## src/rtl/regfile_writeback.sv

```systemverilog
// regfile_writeback
//   Writeback stage driving the register-file write port. Retiring
//   instructions arrive from the memory stage. The stage selects the write data
//   (PC+4, ALU result or load data), stalls for variable-latency loads, steers
//   faulting instructions to the XP register and drops writes to R31.
//
// Ports
//   clk, rst_n        clock, asynchronous active-low reset
//   in_*              memory-stage handshake and instruction fields
//   mem_rvalid/rdata  load data return
//   wb_*              registered register-file write side
//   load_pending/rc   hazard information for decode
//   err_timeout       one-cycle pulse when a load times out
//   retired_count     wrapping count of retired instructions
module regfile_writeback #(
   parameter int XP_REG      = 30,
   parameter int MEM_TIMEOUT = 16,
   parameter int CNT_W       = 32
) (
   input  logic             clk,
   input  logic             rst_n,
   input  logic             in_valid,
   output logic             in_ready,
   input  logic [31:0]      in_pc_plus4,
   input  logic [31:0]      in_alu,
   input  logic [4:0]       in_rc,
   input  logic             in_werf,
   input  logic [1:0]       in_wdsel,
   input  logic             in_exc,
   input  logic             mem_rvalid,
   input  logic [31:0]      mem_rdata,
   output logic [4:0]       wb_rc,
   output logic             wb_werf,
   output logic [31:0]      wb_wd,
   output logic [4:0]       wb_xpreg,
   output logic             wb_wasel,
   output logic             load_pending,
   output logic [4:0]       load_rc,
   output logic             err_timeout,
   output logic [CNT_W-1:0] retired_count
);

   localparam int TW = (MEM_TIMEOUT > 2) ? $clog2(MEM_TIMEOUT) : 1;
   localparam logic [TW-1:0] TMO_LAST = TW'(MEM_TIMEOUT - 1);

   typedef enum logic {IDLE, WAIT_MEM} state_t;

   typedef struct packed {
      logic        werf;
      logic        wasel;
      logic [4:0]  rc;
      logic [31:0] wd;
   } wb_t;

   state_t      state_q, state_d;
   wb_t         wb_q, wb_d;
   logic        pend_q, pend_d;
   logic [4:0]  lrc_q, lrc_d;
   logic [31:0] pc_q, pc_d;
   logic [TW-1:0] cnt_q, cnt_d;
   logic        tmo_q, tmo_d;
   logic        retire;
   logic [CNT_W-1:0] rcnt_q;
   logic        accept;

   // Held low during reset so nothing is accepted before the stage is up.
   assign in_ready = rst_n & (state_q == IDLE);
   assign accept   = in_valid & in_ready;

   always_ff @(posedge clk or negedge rst_n) begin
      if (!rst_n) state_q <= IDLE;
      else        state_q <= state_d;
   end

   always_comb begin
      state_d = state_q;
      wb_d    = wb_q;
      wb_d.werf = 1'b0;
      pend_d  = pend_q;
      lrc_d   = lrc_q;
      pc_d    = pc_q;
      cnt_d   = cnt_q;
      tmo_d   = 1'b0;
      retire  = 1'b0;
      case (state_q)
         IDLE: begin
            if (accept) begin
               if (in_exc) begin
                  // Fault wins over everything: PC+4 goes to XP, no memory wait.
                  wb_d   = '{werf: 1'b1, wasel: 1'b1, rc: in_rc, wd: in_pc_plus4};
                  retire = 1'b1;
               end else if (in_wdsel == 2'd2 && in_werf) begin
                  state_d = WAIT_MEM;
                  pend_d  = 1'b1;
                  lrc_d   = in_rc;
                  pc_d    = in_pc_plus4;
                  cnt_d   = '0;
               end else begin
                  // wdsel 3 behaves as ALU. A non-writing load lands here too.
                  wb_d.werf  = in_werf & (in_rc != 5'd31);
                  wb_d.wasel = 1'b0;
                  wb_d.rc    = in_rc;
                  wb_d.wd    = (in_wdsel == 2'd0) ? in_pc_plus4 : in_alu;
                  retire     = 1'b1;
               end
            end
         end
         WAIT_MEM: begin
            if (mem_rvalid) begin
               // Data beats a simultaneous timeout.
               wb_d    = '{werf: (lrc_q != 5'd31), wasel: 1'b0, rc: lrc_q, wd: mem_rdata};
               pend_d  = 1'b0;
               state_d = IDLE;
               retire  = 1'b1;
            end else if (cnt_q == TMO_LAST) begin
               wb_d    = '{werf: 1'b1, wasel: 1'b1, rc: lrc_q, wd: pc_q};
               tmo_d   = 1'b1;
               pend_d  = 1'b0;
               state_d = IDLE;
               retire  = 1'b1;
            end else begin
               cnt_d = cnt_q + 1'b1;
            end
         end
         default: state_d = IDLE;
      endcase
   end

   always_ff @(posedge clk or negedge rst_n) begin
      if (!rst_n) begin
         wb_q   <= '0;
         pend_q <= 1'b0;
         lrc_q  <= '0;
         pc_q   <= '0;
         cnt_q  <= '0;
         tmo_q  <= 1'b0;
         rcnt_q <= '0;
      end else begin
         wb_q   <= wb_d;
         pend_q <= pend_d;
         lrc_q  <= lrc_d;
         pc_q   <= pc_d;
         cnt_q  <= cnt_d;
         tmo_q  <= tmo_d;
         if (retire) rcnt_q <= rcnt_q + 1'b1;
      end
   end

   assign wb_werf       = wb_q.werf;
   assign wb_wasel      = wb_q.wasel;
   assign wb_rc         = wb_q.rc;
   assign wb_wd         = wb_q.wd;
   assign wb_xpreg      = 5'(XP_REG);
   assign load_pending  = pend_q;
   assign load_rc       = lrc_q;
   assign err_timeout   = tmo_q;
   assign retired_count = rcnt_q;

endmodule

```

## config.mk

```make
export PLATFORM = asap7
export DESIGN_NAME = regfile_writeback
export DESIGN_NICKNAME = d
export VERILOG_FILES = /design/src/rtl/regfile_writeback.sv
export SDC_FILE = /design/constraint.sdc
export NUM_CORES = 1
export LEC_CHECK = 0
export BUFFER_PORTS_ARGS = -buffer_cell BUFx2_ASAP7_75t_R
export CAP_MARGIN = 5
export CORE_ASPECT_RATIO = 1.2
export CORE_UTILIZATION = 50
export CORNER = BC
export CTS_BUF_LIST = BUFx4_ASAP7_75t_R
export DETAILED_ROUTE_END_ITERATION = 10
export PLACE_DENSITY = 0.8
export SLEW_MARGIN = 20
export SYNTH_ARGS = -nofsm -noshare
export SYNTH_HDL_FRONTEND = slang
export SYNTH_SLANG_ARGS = --single-unit
```

## constraint.sdc

```tcl
# times in ps, capacitances in fF
create_clock -name clk -period 230 [get_ports clk]
set_clock_uncertainty 15 [all_clocks]
set_input_delay 46 -clock clk [delete_from_list [all_inputs] [get_ports clk]]
set_output_delay 46 -clock clk [all_outputs]
set_load 0.5 [all_outputs]
```

==> results of run 1 <==
## path summary, 6_finish.rpt
path,cells past startpoint,start,end,slack [ps]
max in group asynchronous,3,rst_n,wb_wd[28],129
worst max-delay path,5,rst_n,in_ready,-4
worst min-delay path,3,in_pc_plus4[31],pc_q[31],3
worst max register to register,5,retired_count[13],retired_count[30],-2
worst min register to register,1,wb_wd[10],wb_wd[10],25
min in group asynchronous,3,rst_n,load_rc[2],6
## per-stage QoR
step           setup TNS (ps)  util, %
3_3_place_gp            -97.6     63.5
6_report                -6.67     66.2
4_1_cts                     0     65.1
5_1_grt                 -22.3     66.2
3_5_place_dp             -153     63.5
2_1_floorplan           -10.4        -
## registers in the layout, indices dropped and copies added, names as in the netlist
name / cells
cnt_q: 4
state_q: 1
wb_wd: 32
err_timeout: 1
wb_werf: 1
load_pending: 1
retired_count: 32
load_rc: 5
pc_q: 32
wb_rc: 5
wb_wasel: 1
## metal layers
metal  GRT usage (%)  share of wire (%)
M7                 0                  0
M6                 0                  0
M5              3.95                5.2
M4              4.01                 13
M3              23.8                 51
M2              23.4                 31
## placed cells by master (no fill, tap or decap), types with 2 or more instances in the layout
cell type,netlist,final
INVx2,0,8
OAI21x1,4,4
TIEHIx1,1,119
XNOR2x2,14,14
BUFx3,10,39
OA21x2,36,36
BUFx4,0,19
OR5x1,4,4
AO21x1,46,46
AO32x1,7,7
AOI21x1,72,72
BUFx2,36,211
NOR2x1,15,15
AND2x2,41,40
OR3x4,3,3
NOR3x1,4,4
INVx4,0,3
INVx3,0,2
XNOR2x1,4,4
OR4x1,18,18
OR4x2,4,4
OR3x1,15,14
INVx1,119,119
OA211x2,32,32
DFFASRHQNx1,115,115
AOI22x1,35,35
NAND2x1,5,5
OR2x2,5,5
BUFx6f,2,14
AND3x1,5,5
OR3x2,3,4
## synthesized netlist by cell type
cell,n,area [sq um]
AO21x1,46,4.02
NOR3x1,4,0.642
XNOR2x2,14,2.25
XNOR2x1,4,0.700
OR3x1,15,1.31
OR4x1,18,1.84
OR3x2,3,0.306
OR3x4,3,0.394
AOI22x1,35,5.10
BUFx6f,2,0.292
NAND2x1,5,0.437
OAI21x1,4,0.467
NOR2x1,15,1.31
AO221x1,1,0.146
OR5x1,4,0.467
OR2x2,5,0.437
INVx1,119,5.21
OA21x2,36,3.67
AO32x1,7,0.816
AND4x1,1,0.102
AOI21x1,72,8.40
OR4x2,4,0.467
DFFASRHQNx1,115,43.6
AND2x2,41,3.59
BUFx3,10,0.875
OA211x2,32,3.73
BUFx2,36,2.62
AO222x2,1,0.175
AND3x1,5,0.437
AND5x1,1,0.117
TIEHIx1,1,0.0437
TIELOx1,1,0.0437
OR2x4,1,0.117
## cell type report
cell class | instances | area share (%)
Sequential cell | 115 | 35.5
Multi-Input combinational cell | 377 | 33.9
Timing Repair Buffer | 265 | 17.2
Tie cell | 120 | 4.28
Inverter | 119 | 4.24
Tap cell | 110 | 2.62
Clock buffer | 19 | 1.58
Clock inverter | 13 | 0.713
## kinds of logic after synthesis
family                    count (synthesis)  synth area share [%]
AOI/OAI and AO/OA                       234                  28.2
buffers and inverters                   167                  9.56
and+or+nand+nor                         125                  12.7
DFF                                     115                  46.3
xor gates and xnor gates                 18                  3.13
other                                     2                0.0929
## critical path: cells and delay by family
| family | cells | cell delay, ps |
|---|---|---|
| buffers and inverters | 4 | 63 |
| AND/OR/NAND/NOR | 1 | 33 |
## power by group through the flow
stage | clock network (uW) | logic [uW] | registers (uW)
after CTS | 520 | 627 | 852
after floorplan | 0 | 367 | 874
after detailed placement | 0 | 623 | 867
after global routing | 542 | 667 | 859
final | 515 | 635 | 851
after global placement | 0 | 620 | 866
## repair_timing
action,4_1_cts,5_1_grt
gates cloned,0,1
gates resized for setup,1,4
setup buffers,0,3
endpoints found under the setup margin,1,6
hold buffers,2,22
hold endpoints to repair,2,27
pin swaps,0,4
==> impl_metrics.csv, run 1 <==
group,metric,value,unit
route,avgRoutedWirePerCell,2.03,um
timing,hold_viol_final,0,
floorplan,rows,55,
worst_setup_path,cpPeakStageDelay,33,ps
timing,worst_slack,-4.15,ps
global_route,grt_pass1_wl,3530,um
cts,clockBufferDepth,2,
global_route,grt.total_usage,11.3,%
cts,cts-htree-levels,4,
placement,place.gp.congestion,0.561,
min_path,hold_path.class,"input pin to flip-flop",
status,outcome,"finished with violations",
route,ant_nets,0,
yosys,syn_area,94.1,sq um
placement,port_buffers,187,
floorplan,start_util,50.8,%
worst_setup_path,crit_chain,"BUFx2, BUFx2, BUFx10, AND2x4, BUFx2",
pwr,p_sw,677,uW
floorplan,die_h,17.0,um
pwr,design_power_total,2000,uW
global_route,grt_remaining_overflow,0,
finish,regArea,43.6,sq um
worst_setup_path,crit_type,"input pin to primary output",
floorplan,die-width,14.5,um
yosys,ys_warn_count,1,
route,m4_length,293,um
route,post-route-drc-count,0,
cts,root_buffer,"BUFx4",
timing,hold_slack,3.47,ps
global_route,grt_pass1_vias,7304,
floorplan,coreArea,185,sq um
placement,dp_slack,-6.06,ps
route,wl_m3,1170,um
route,vias_per_cell,6.75,
placement,place_inst,1078,
placement,dp_hpwl,1660,um
worst_setup_path,path_max_fanout,110,
pwr,p_sw_share,33.8,%
pwr,ir_drop,5.26,mV
route,wl_m2,724,um
pwr,p_seq_share,42.5,%
finish,drive_above_1_share,42.6,%
pwr,clock_power_share,25.7,%
finish,multiInputGateArea,41.5,sq um
floorplan,ioPinCount,193,
cts,cts_made_buffers,17,
finish,final_cells,1138,
route,dr.pass1.iters,4,
floorplan,die_area,247,sq um
timing,fin_crit,234,ps
worst_setup_path,cp.arrival,173,ps
pwr,power.internal,1320,uW
global_route,grt_max_degree,117,
cts,cts_tree,"done",
yosys,ys_ff_latch,115,
finish,syn2layout_area_growth,30.3,%
worst_setup_path,end_kind,"primary output",
timing,tightest_slew,200,ps
timing,slew_viol_final,0,
yosys,synth-seq-area-share,46.3,%
pwr,comb_power_share,31.7,%
route,drt_iter0_markers,206,
worst_setup_path,critPathLaunchType,"input pin",
route,wl,2310,um
finish,fillCellCount,989,
timing,rsz0062_at_grt,"true",
route,num_vias,7684,
worst_setup_path,crit_top_cell,"BUFx2",
pwr,power_density,16300,nW/um^2
cts,numClockSinks,115,
yosys,avgSynthCellArea,0.142,sq um
timing,fmax,4.27,GHz
worst_setup_path,worstPathRequired,169,ps
yosys,synth_cell_type_count,33,
finish,nets,1124,
finish,antenna_cells,0,
yosys,syn_inst,661,
cts,clk_pin_slew,15,ps
worst_setup_path,cpMaxStageDelayCell,"AND2x4",
cts,clk_latency,54,ps
timing,slew_headroom,37.6,%
timing,fin_crit_sh,102,%
status,violations,"negative setup slack",
pwr,p_leak,0.0645,uW
placement,place_area,118,sq um
flow_run,cap_violations,0,
finish,final_area,123,sq um
timing,setup_viol,3,
(Power assumes the default switching activity.)
==> run 2, diff against run 1 <==
--- a/config.mk
+++ b/config.mk
@@ -12,6 +12,7 @@
 export CORNER = BC
 export CTS_BUF_LIST = BUFx4_ASAP7_75t_R
 export DETAILED_ROUTE_END_ITERATION = 10
+export GPL_TIMING_DRIVEN = 0
 export PLACE_DENSITY = 0.8
 export SLEW_MARGIN = 20
 export SYNTH_ARGS = -nofsm -noshare
==> impl_metrics.csv, run 2 (synthesized netlist as in run 1, its figures left out) <==
group,metric,value,unit
global_route,grt_pass1_vias,7338,
pwr,ir_drop,4.57,mV
pwr,design_power_total,1980,uW
worst_setup_path,cpMaxStageDelayCell,"DFFASRHQNx1",
cts,clockBufferDepth,2,
finish,regArea,43.6,sq um
route,wl,2420,um
finish,syn2layout_area_growth,32.5,%
placement,port_buffers,186,
global_route,grt_pass1_wl,3660,um
finish,multiInputGateArea,41.6,sq um
timing,fin_crit_sh,99.9,%
worst_setup_path,r2r_slack,0.2,ps
worst_setup_path,end_kind,"flip-flop",
worst_setup_path,crit_family,"simple AND/OR/NAND/NOR gates",
floorplan,die-width,14.5,um
placement,place_inst,1077,
floorplan,coreArea,185,sq um
min_path,hold_end,"load_rc[3]",
status,outcome,"complete, no violations",
pwr,p_leak,0.0657,uW
worst_setup_path,r2r-end,"retired_count[27]",
floorplan,die_h,17.0,um
finish,antenna_cells,0,
cts,clk_pin_slew,15,ps
worst_setup_path,cpPeakStageDelay,43,ps
route,post-route-drc-count,0,
timing,tightest_slew,110,ps
worst_setup_path,cp-startpoint,"retired_count[15]",
global_route,grt_remaining_overflow,0,
finish,final_cells,1168,
cts,cts_made_buffers,17,
timing,fin_crit,230,ps
route,num_vias,7858,
route,vias_per_cell,6.73,
floorplan,rows,55,
placement,place.gp.congestion,0.582,
route,drt_iter0_markers,184,
min_path,hold_depth,3,
cts,numClockSinks,115,
pwr,power_density,15900,nW/um^2
global_route,grt.total_usage,11.9,%
worst_setup_path,crit_chain,"BUFx3, OR3x1, OR5x1, OR4x1, OR3x1, XNOR2x2",
cts,cts-htree-levels,4,
min_path,hold_path.class,"input pin to flip-flop",
worst_setup_path,cp.arrival,255,ps
finish,drive_above_1_share,44.4,%
floorplan,start_util,50.8,%
placement,dp_hpwl,1770,um
global_route,grt_max_degree,36,
route,dr.pass1.iters,6,
worst_setup_path,critPathLaunchType,"flip-flop",
finish,nets,1156,
timing,fmax,4.35,GHz
timing,slew_viol_final,0,
floorplan,ioPinCount,193,
cts,cts_tree,"done",
cts,root_buffer,"BUFx4",
timing,hold_viol_final,0,
worst_setup_path,reg2reg_from,"retired_count[15]",
finish,fillCellCount,1010,
route,avgRoutedWirePerCell,2.07,um
worst_setup_path,crit_type,"flip-flop to flip-flop",
worst_setup_path,rr_worst_depth,6,
cts,clk_latency,53,ps
min_path,hold_path_startpoint,"in_rc[3]",
timing,rsz0062_at_grt,"true",
finish,final_common_cell,"BUFx2",
timing,setup_viol,0,
worst_setup_path,worstPathRequired,255,ps
finish,fin_util,67.3,%
floorplan,die_area,247,sq um
worst_setup_path,critPathBufInv,1,
worst_setup_path,crit_top_cell,"OR3x1",
finish,final_cell_mix,"BUFx2 (257), INVx1 (119), TIEHIx1 (119), DFFASRHQNx1 (115), AOI21x1 (72)",
route,ant_nets,0,
timing,slew_headroom,65.6,%
worst_setup_path,path_max_fanout,4,
flow_run,cap_violations,0,
-- run 2: changes by cell type in the layout (fill, tap and decap cells not counted), moves of 2 or more --
cell / change
BUFx16f: +2
INVx2: +2
INVx3: -2
BUFx2: +46
BUFx6f: -10
BUFx4f: +3
BUFx3: -9
INVx4: -3
-- run 2: per-stage QoR --
| stage | TNS (ps) | instance area (sq um) | hold slack [ps] | setup WS, ps |
|---|---|---|---|---|
| 2_1_floorplan | -10.4 | 99.3 | 14.1 | -2.29 |
| 3_3_place_gp | -20089 | 116 | 24.0 | -195 |
| 4_1_cts | 0 | 122 | 0.0122 | 0.0617 |
| 5_1_grt | -6.78 | 125 | 0.154 | -3.48 |
| 3_5_place_dp | -6887 | 117 | 24.5 | -79.8 |
| 6_report | 0 | 125 | 3.38 | 0.188 |
-- run 2: power by group --
group,switching (uW),leakage (uW),internal (uW),total (uW)
combinational,306,0.0507,328,634
sequential,78.1,0.0131,777,855
clock,275,0.00185,218,493
-- run 2: final cells by class --
type	instances	share of cell area, %
buffer	46	3.19
tap	110	2.57
timing repair buffer	251	15.4
sequential	115	35.0
clock inverter	10	0.468
multi-input combinational	377	33.4
tie	120	4.21
inverter	119	4.17
clock buffer	20	1.64
-- run 2: worst reg2reg max path, stage delays in order, from the launching register on --
cell and delay [ps]:
DFFASRHQNx1 43, BUFx3 17, OR3x1 29, OR5x1 37, OR4x1 32, OR3x1 23
XNOR2x2 21
-- run 2: worst max path at each step --
stage                              to  cells past startpoint  slack (ps)
finish              retired_count[27]                      6         0.2
global route        retired_count[30]                      5          -3
CTS                 retired_count[30]                      5        0.06
detailed placement          wb_wd[16]                      9         -80
global placement            wb_wd[26]                      8        -195
floorplan           retired_count[22]                      7          -2
-- run 2: repair_timing --
| item | in CTS | in global routing |
|---|---|---|
| setup buffers | 18 | 6 |
| gates resized for setup | 10 | 7 |
| endpoints found under the hold margin | 38 | 22 |
| pin swaps | 6 | 8 |
| hold buffers | 17 | 22 |
| endpoints found under the setup margin | 77 | 61 |
-- run 2: per-layer routing --
metal | share of wire (%) | wire length (um) | track usage [%] | vias to the layer above
M1 | - | - | - | 2879
M2 | 32 | 784 | 24.8 | 4236
M3 | 50 | 1200 | 24.5 | 612
M4 | 13 | 315 | 4.74 | 131
M5 | 4.8 | 116 | 4.23 | 0
M6 | 0 | 0 | 0 | 0
M7 | 0 | 0 | 0 | -
==> run 3, diff against run 2 <==
--- a/config.mk
+++ b/config.mk
@@ -14,6 +14,7 @@
 export DETAILED_ROUTE_END_ITERATION = 10
 export GPL_TIMING_DRIVEN = 0
 export PLACE_DENSITY = 0.8
+export SKIP_CTS_REPAIR_TIMING = 1
 export SLEW_MARGIN = 20
 export SYNTH_ARGS = -nofsm -noshare
 export SYNTH_HDL_FRONTEND = slang
==> constraint.sdc (replaced) <==
# times in ps, capacitances in fF
create_clock -name clk -period 230 [get_ports clk]
set_clock_uncertainty 15 [all_clocks]
set_input_delay 69 -clock clk [delete_from_list [all_inputs] [get_ports clk]]
set_output_delay 69 -clock clk [all_outputs]
set_load 0.5 [all_outputs]
==> impl_metrics.csv, run 3 (synthesized netlist as in run 1, its figures left out) <==
group,metric,value,unit
status,outcome,"finished with violations",
status,violations,"negative setup slack",
finish,nets,1156,
placement,port_buffers,186,
cts,numClockSinks,115,
route,drt_iter0_markers,191,
finish,drive_above_1_share,45.1,%
worst_setup_path,cp.arrival,270,ps
placement,place.gp.congestion,0.588,
finish,final_common_cell,"BUFx2",
timing,rsz0062_at_grt,"true",
cts,clockBufferDepth,2,
timing,fin_crit_sh,107,%
worst_setup_path,crit_type,"flip-flop to flip-flop",
pwr,power_density,16000,nW/um^2
worst_setup_path,cpPeakStageDelay,59,ps
route,vias_per_cell,6.71,
timing,worst_slack,-15.0,ps
timing,tightest_slew,75.9,ps
floorplan,rows,55,
route,dr.pass1.iters,4,
timing,fin_crit,245,ps
floorplan,die_h,17.0,um
finish,syn2layout_area_growth,36.5,%
global_route,grt.total_usage,11.4,%
finish,final_cells,1170,
flow_run,cap_violations,0,
floorplan,die-width,14.5,um
worst_setup_path,end_kind,"flip-flop",
route,avgRoutedWirePerCell,2.11,um
route,wl,2470,um
cts,cts_made_buffers,17,
finish,fin_util,69.4,%
worst_setup_path,critPathBufInv,0,
pwr,ir_drop,4.87,mV
cts,cts_tree,"done",
worst_setup_path,rr_worst_depth,5,
worst_setup_path,worstPathRequired,255,ps
timing,slew_headroom,76.3,%
timing,setup_tns,-406,ps
placement,dp_hpwl,1780,um
placement,dp_slack,-106,ps
placement,place_inst,1077,
finish,final_area,128,sq um
global_route,grt_remaining_overflow,0,
worst_setup_path,crit_family,"simple AND/OR/NAND/NOR gates",
floorplan,coreArea,185,sq um
worst_setup_path,path_max_fanout,6,
worst_setup_path,cpMaxStageDelayCell,"DFFASRHQNx1",
global_route,grt_pass1_wl,3530,um
finish,antenna_cells,0,
cts,clk_pin_slew,18,ps
worst_setup_path,critPathLaunchType,"flip-flop",
placement,place_area,117,sq um
floorplan,die_area,247,sq um
min_path,hold_path.class,"input pin to asynchronous set/reset pin",
route,num_vias,7847,
floorplan,ioPinCount,193,
floorplan,start_util,50.8,%
timing,slew_viol_final,0,
worst_setup_path,cp_num_cells,5,
timing,setup_viol,61,
global_route,grt_pass1_vias,7077,
cts,root_buffer,"BUFx4",
finish,fillCellCount,986,
pwr,p_leak,0.0732,uW
global_route,grt_max_degree,49,
route,ant_nets,0,
route,post-route-drc-count,0,
worst_setup_path,crit_chain,"OR5x1, OR5x1, OR3x1, OR3x1, XNOR2x2",
timing,hold_viol_final,0,
timing,fmax,4.08,GHz
finish,final_cell_mix,"BUFx2 (209), TIEHIx1 (119), DFFASRHQNx1 (115), INVx1 (114), AOI21x1 (72)",
cts,clk_latency,55,ps
cts,cts-htree-levels,4,
run 3: changes by cell type in the layout (fill, tap and decap cells not counted), moves of 5 or more:
cell	change
BUFx12f	+12
BUFx2	-48
BUFx6f	+9
BUFx3	+26
INVx3	+5
INVx1	-5
run 3: layout make-up:
cell class                 instances  area (sq um)  area share (%)
multi-input combinational        377          41.7            32.5
clock buffer                      19          1.94            1.51
buffer                            48          5.54            4.31
tie                              120          5.25            4.09
clock inverter                    13         0.846           0.658
sequential                       115          43.6            33.9
timing repair buffer             249          21.1            16.4
inverter                         119          5.29            4.12
tap                              110          3.21            2.50
run 3: per-stage QoR:
stage,total power (uW),hold WS [ps]
6_report,2050,3.86
5_1_grt,2110,3.10
4_1_cts,1960,4.79
2_1_floorplan,1240,23.0
3_5_place_dp,1460,24.4
3_3_place_gp,1450,24.1
run 3: worst register-to-register path, stage delays in order, from the launching register on:
cell,delay [ps]
DFFASRHQNx1,59
OR5x1,45
OR5x1,44
OR3x1,24
OR3x1,24
XNOR2x2,22
run 3: report_power, final:
group | total, uW | switching [uW] | internal, uW | leakage [uW]
clock | 511 | 294 | 217 | 0.00197
combinational | 675 | 311 | 363 | 0.0581
sequential | 863 | 87.0 | 776 | 0.0131
total | 2050 | 692 | 1360 | 0.0732
run 3: path summary, 6_finish.rpt:
path	startpoint	end	slack, ps
worst max-delay path	retired_count[13]	retired_count[30]	-15
worst min-delay path	rst_n	retired_count[10]	4
worst max register to register	retired_count[13]	retired_count[30]	-15
worst min register to register	wb_wd[15]	wb_wd[15]	24
max in group asynchronous	rst_n	wb_wd[17]	155
min in group clk	in_pc_plus4[4]	pc_q[4]	16
run 3: routing by layer:
metal | GRT usage [%] | vias to the layer above | wire, um
M4 | 4.71 | 123 | 326
M3 | 22.6 | 648 | 1230
M7 | 0 | - | 0
M1 | - | 2881 | -
M6 | 0 | 0 | 0
M2 | 24.6 | 4191 | 779
M5 | 4.38 | 4 | 131
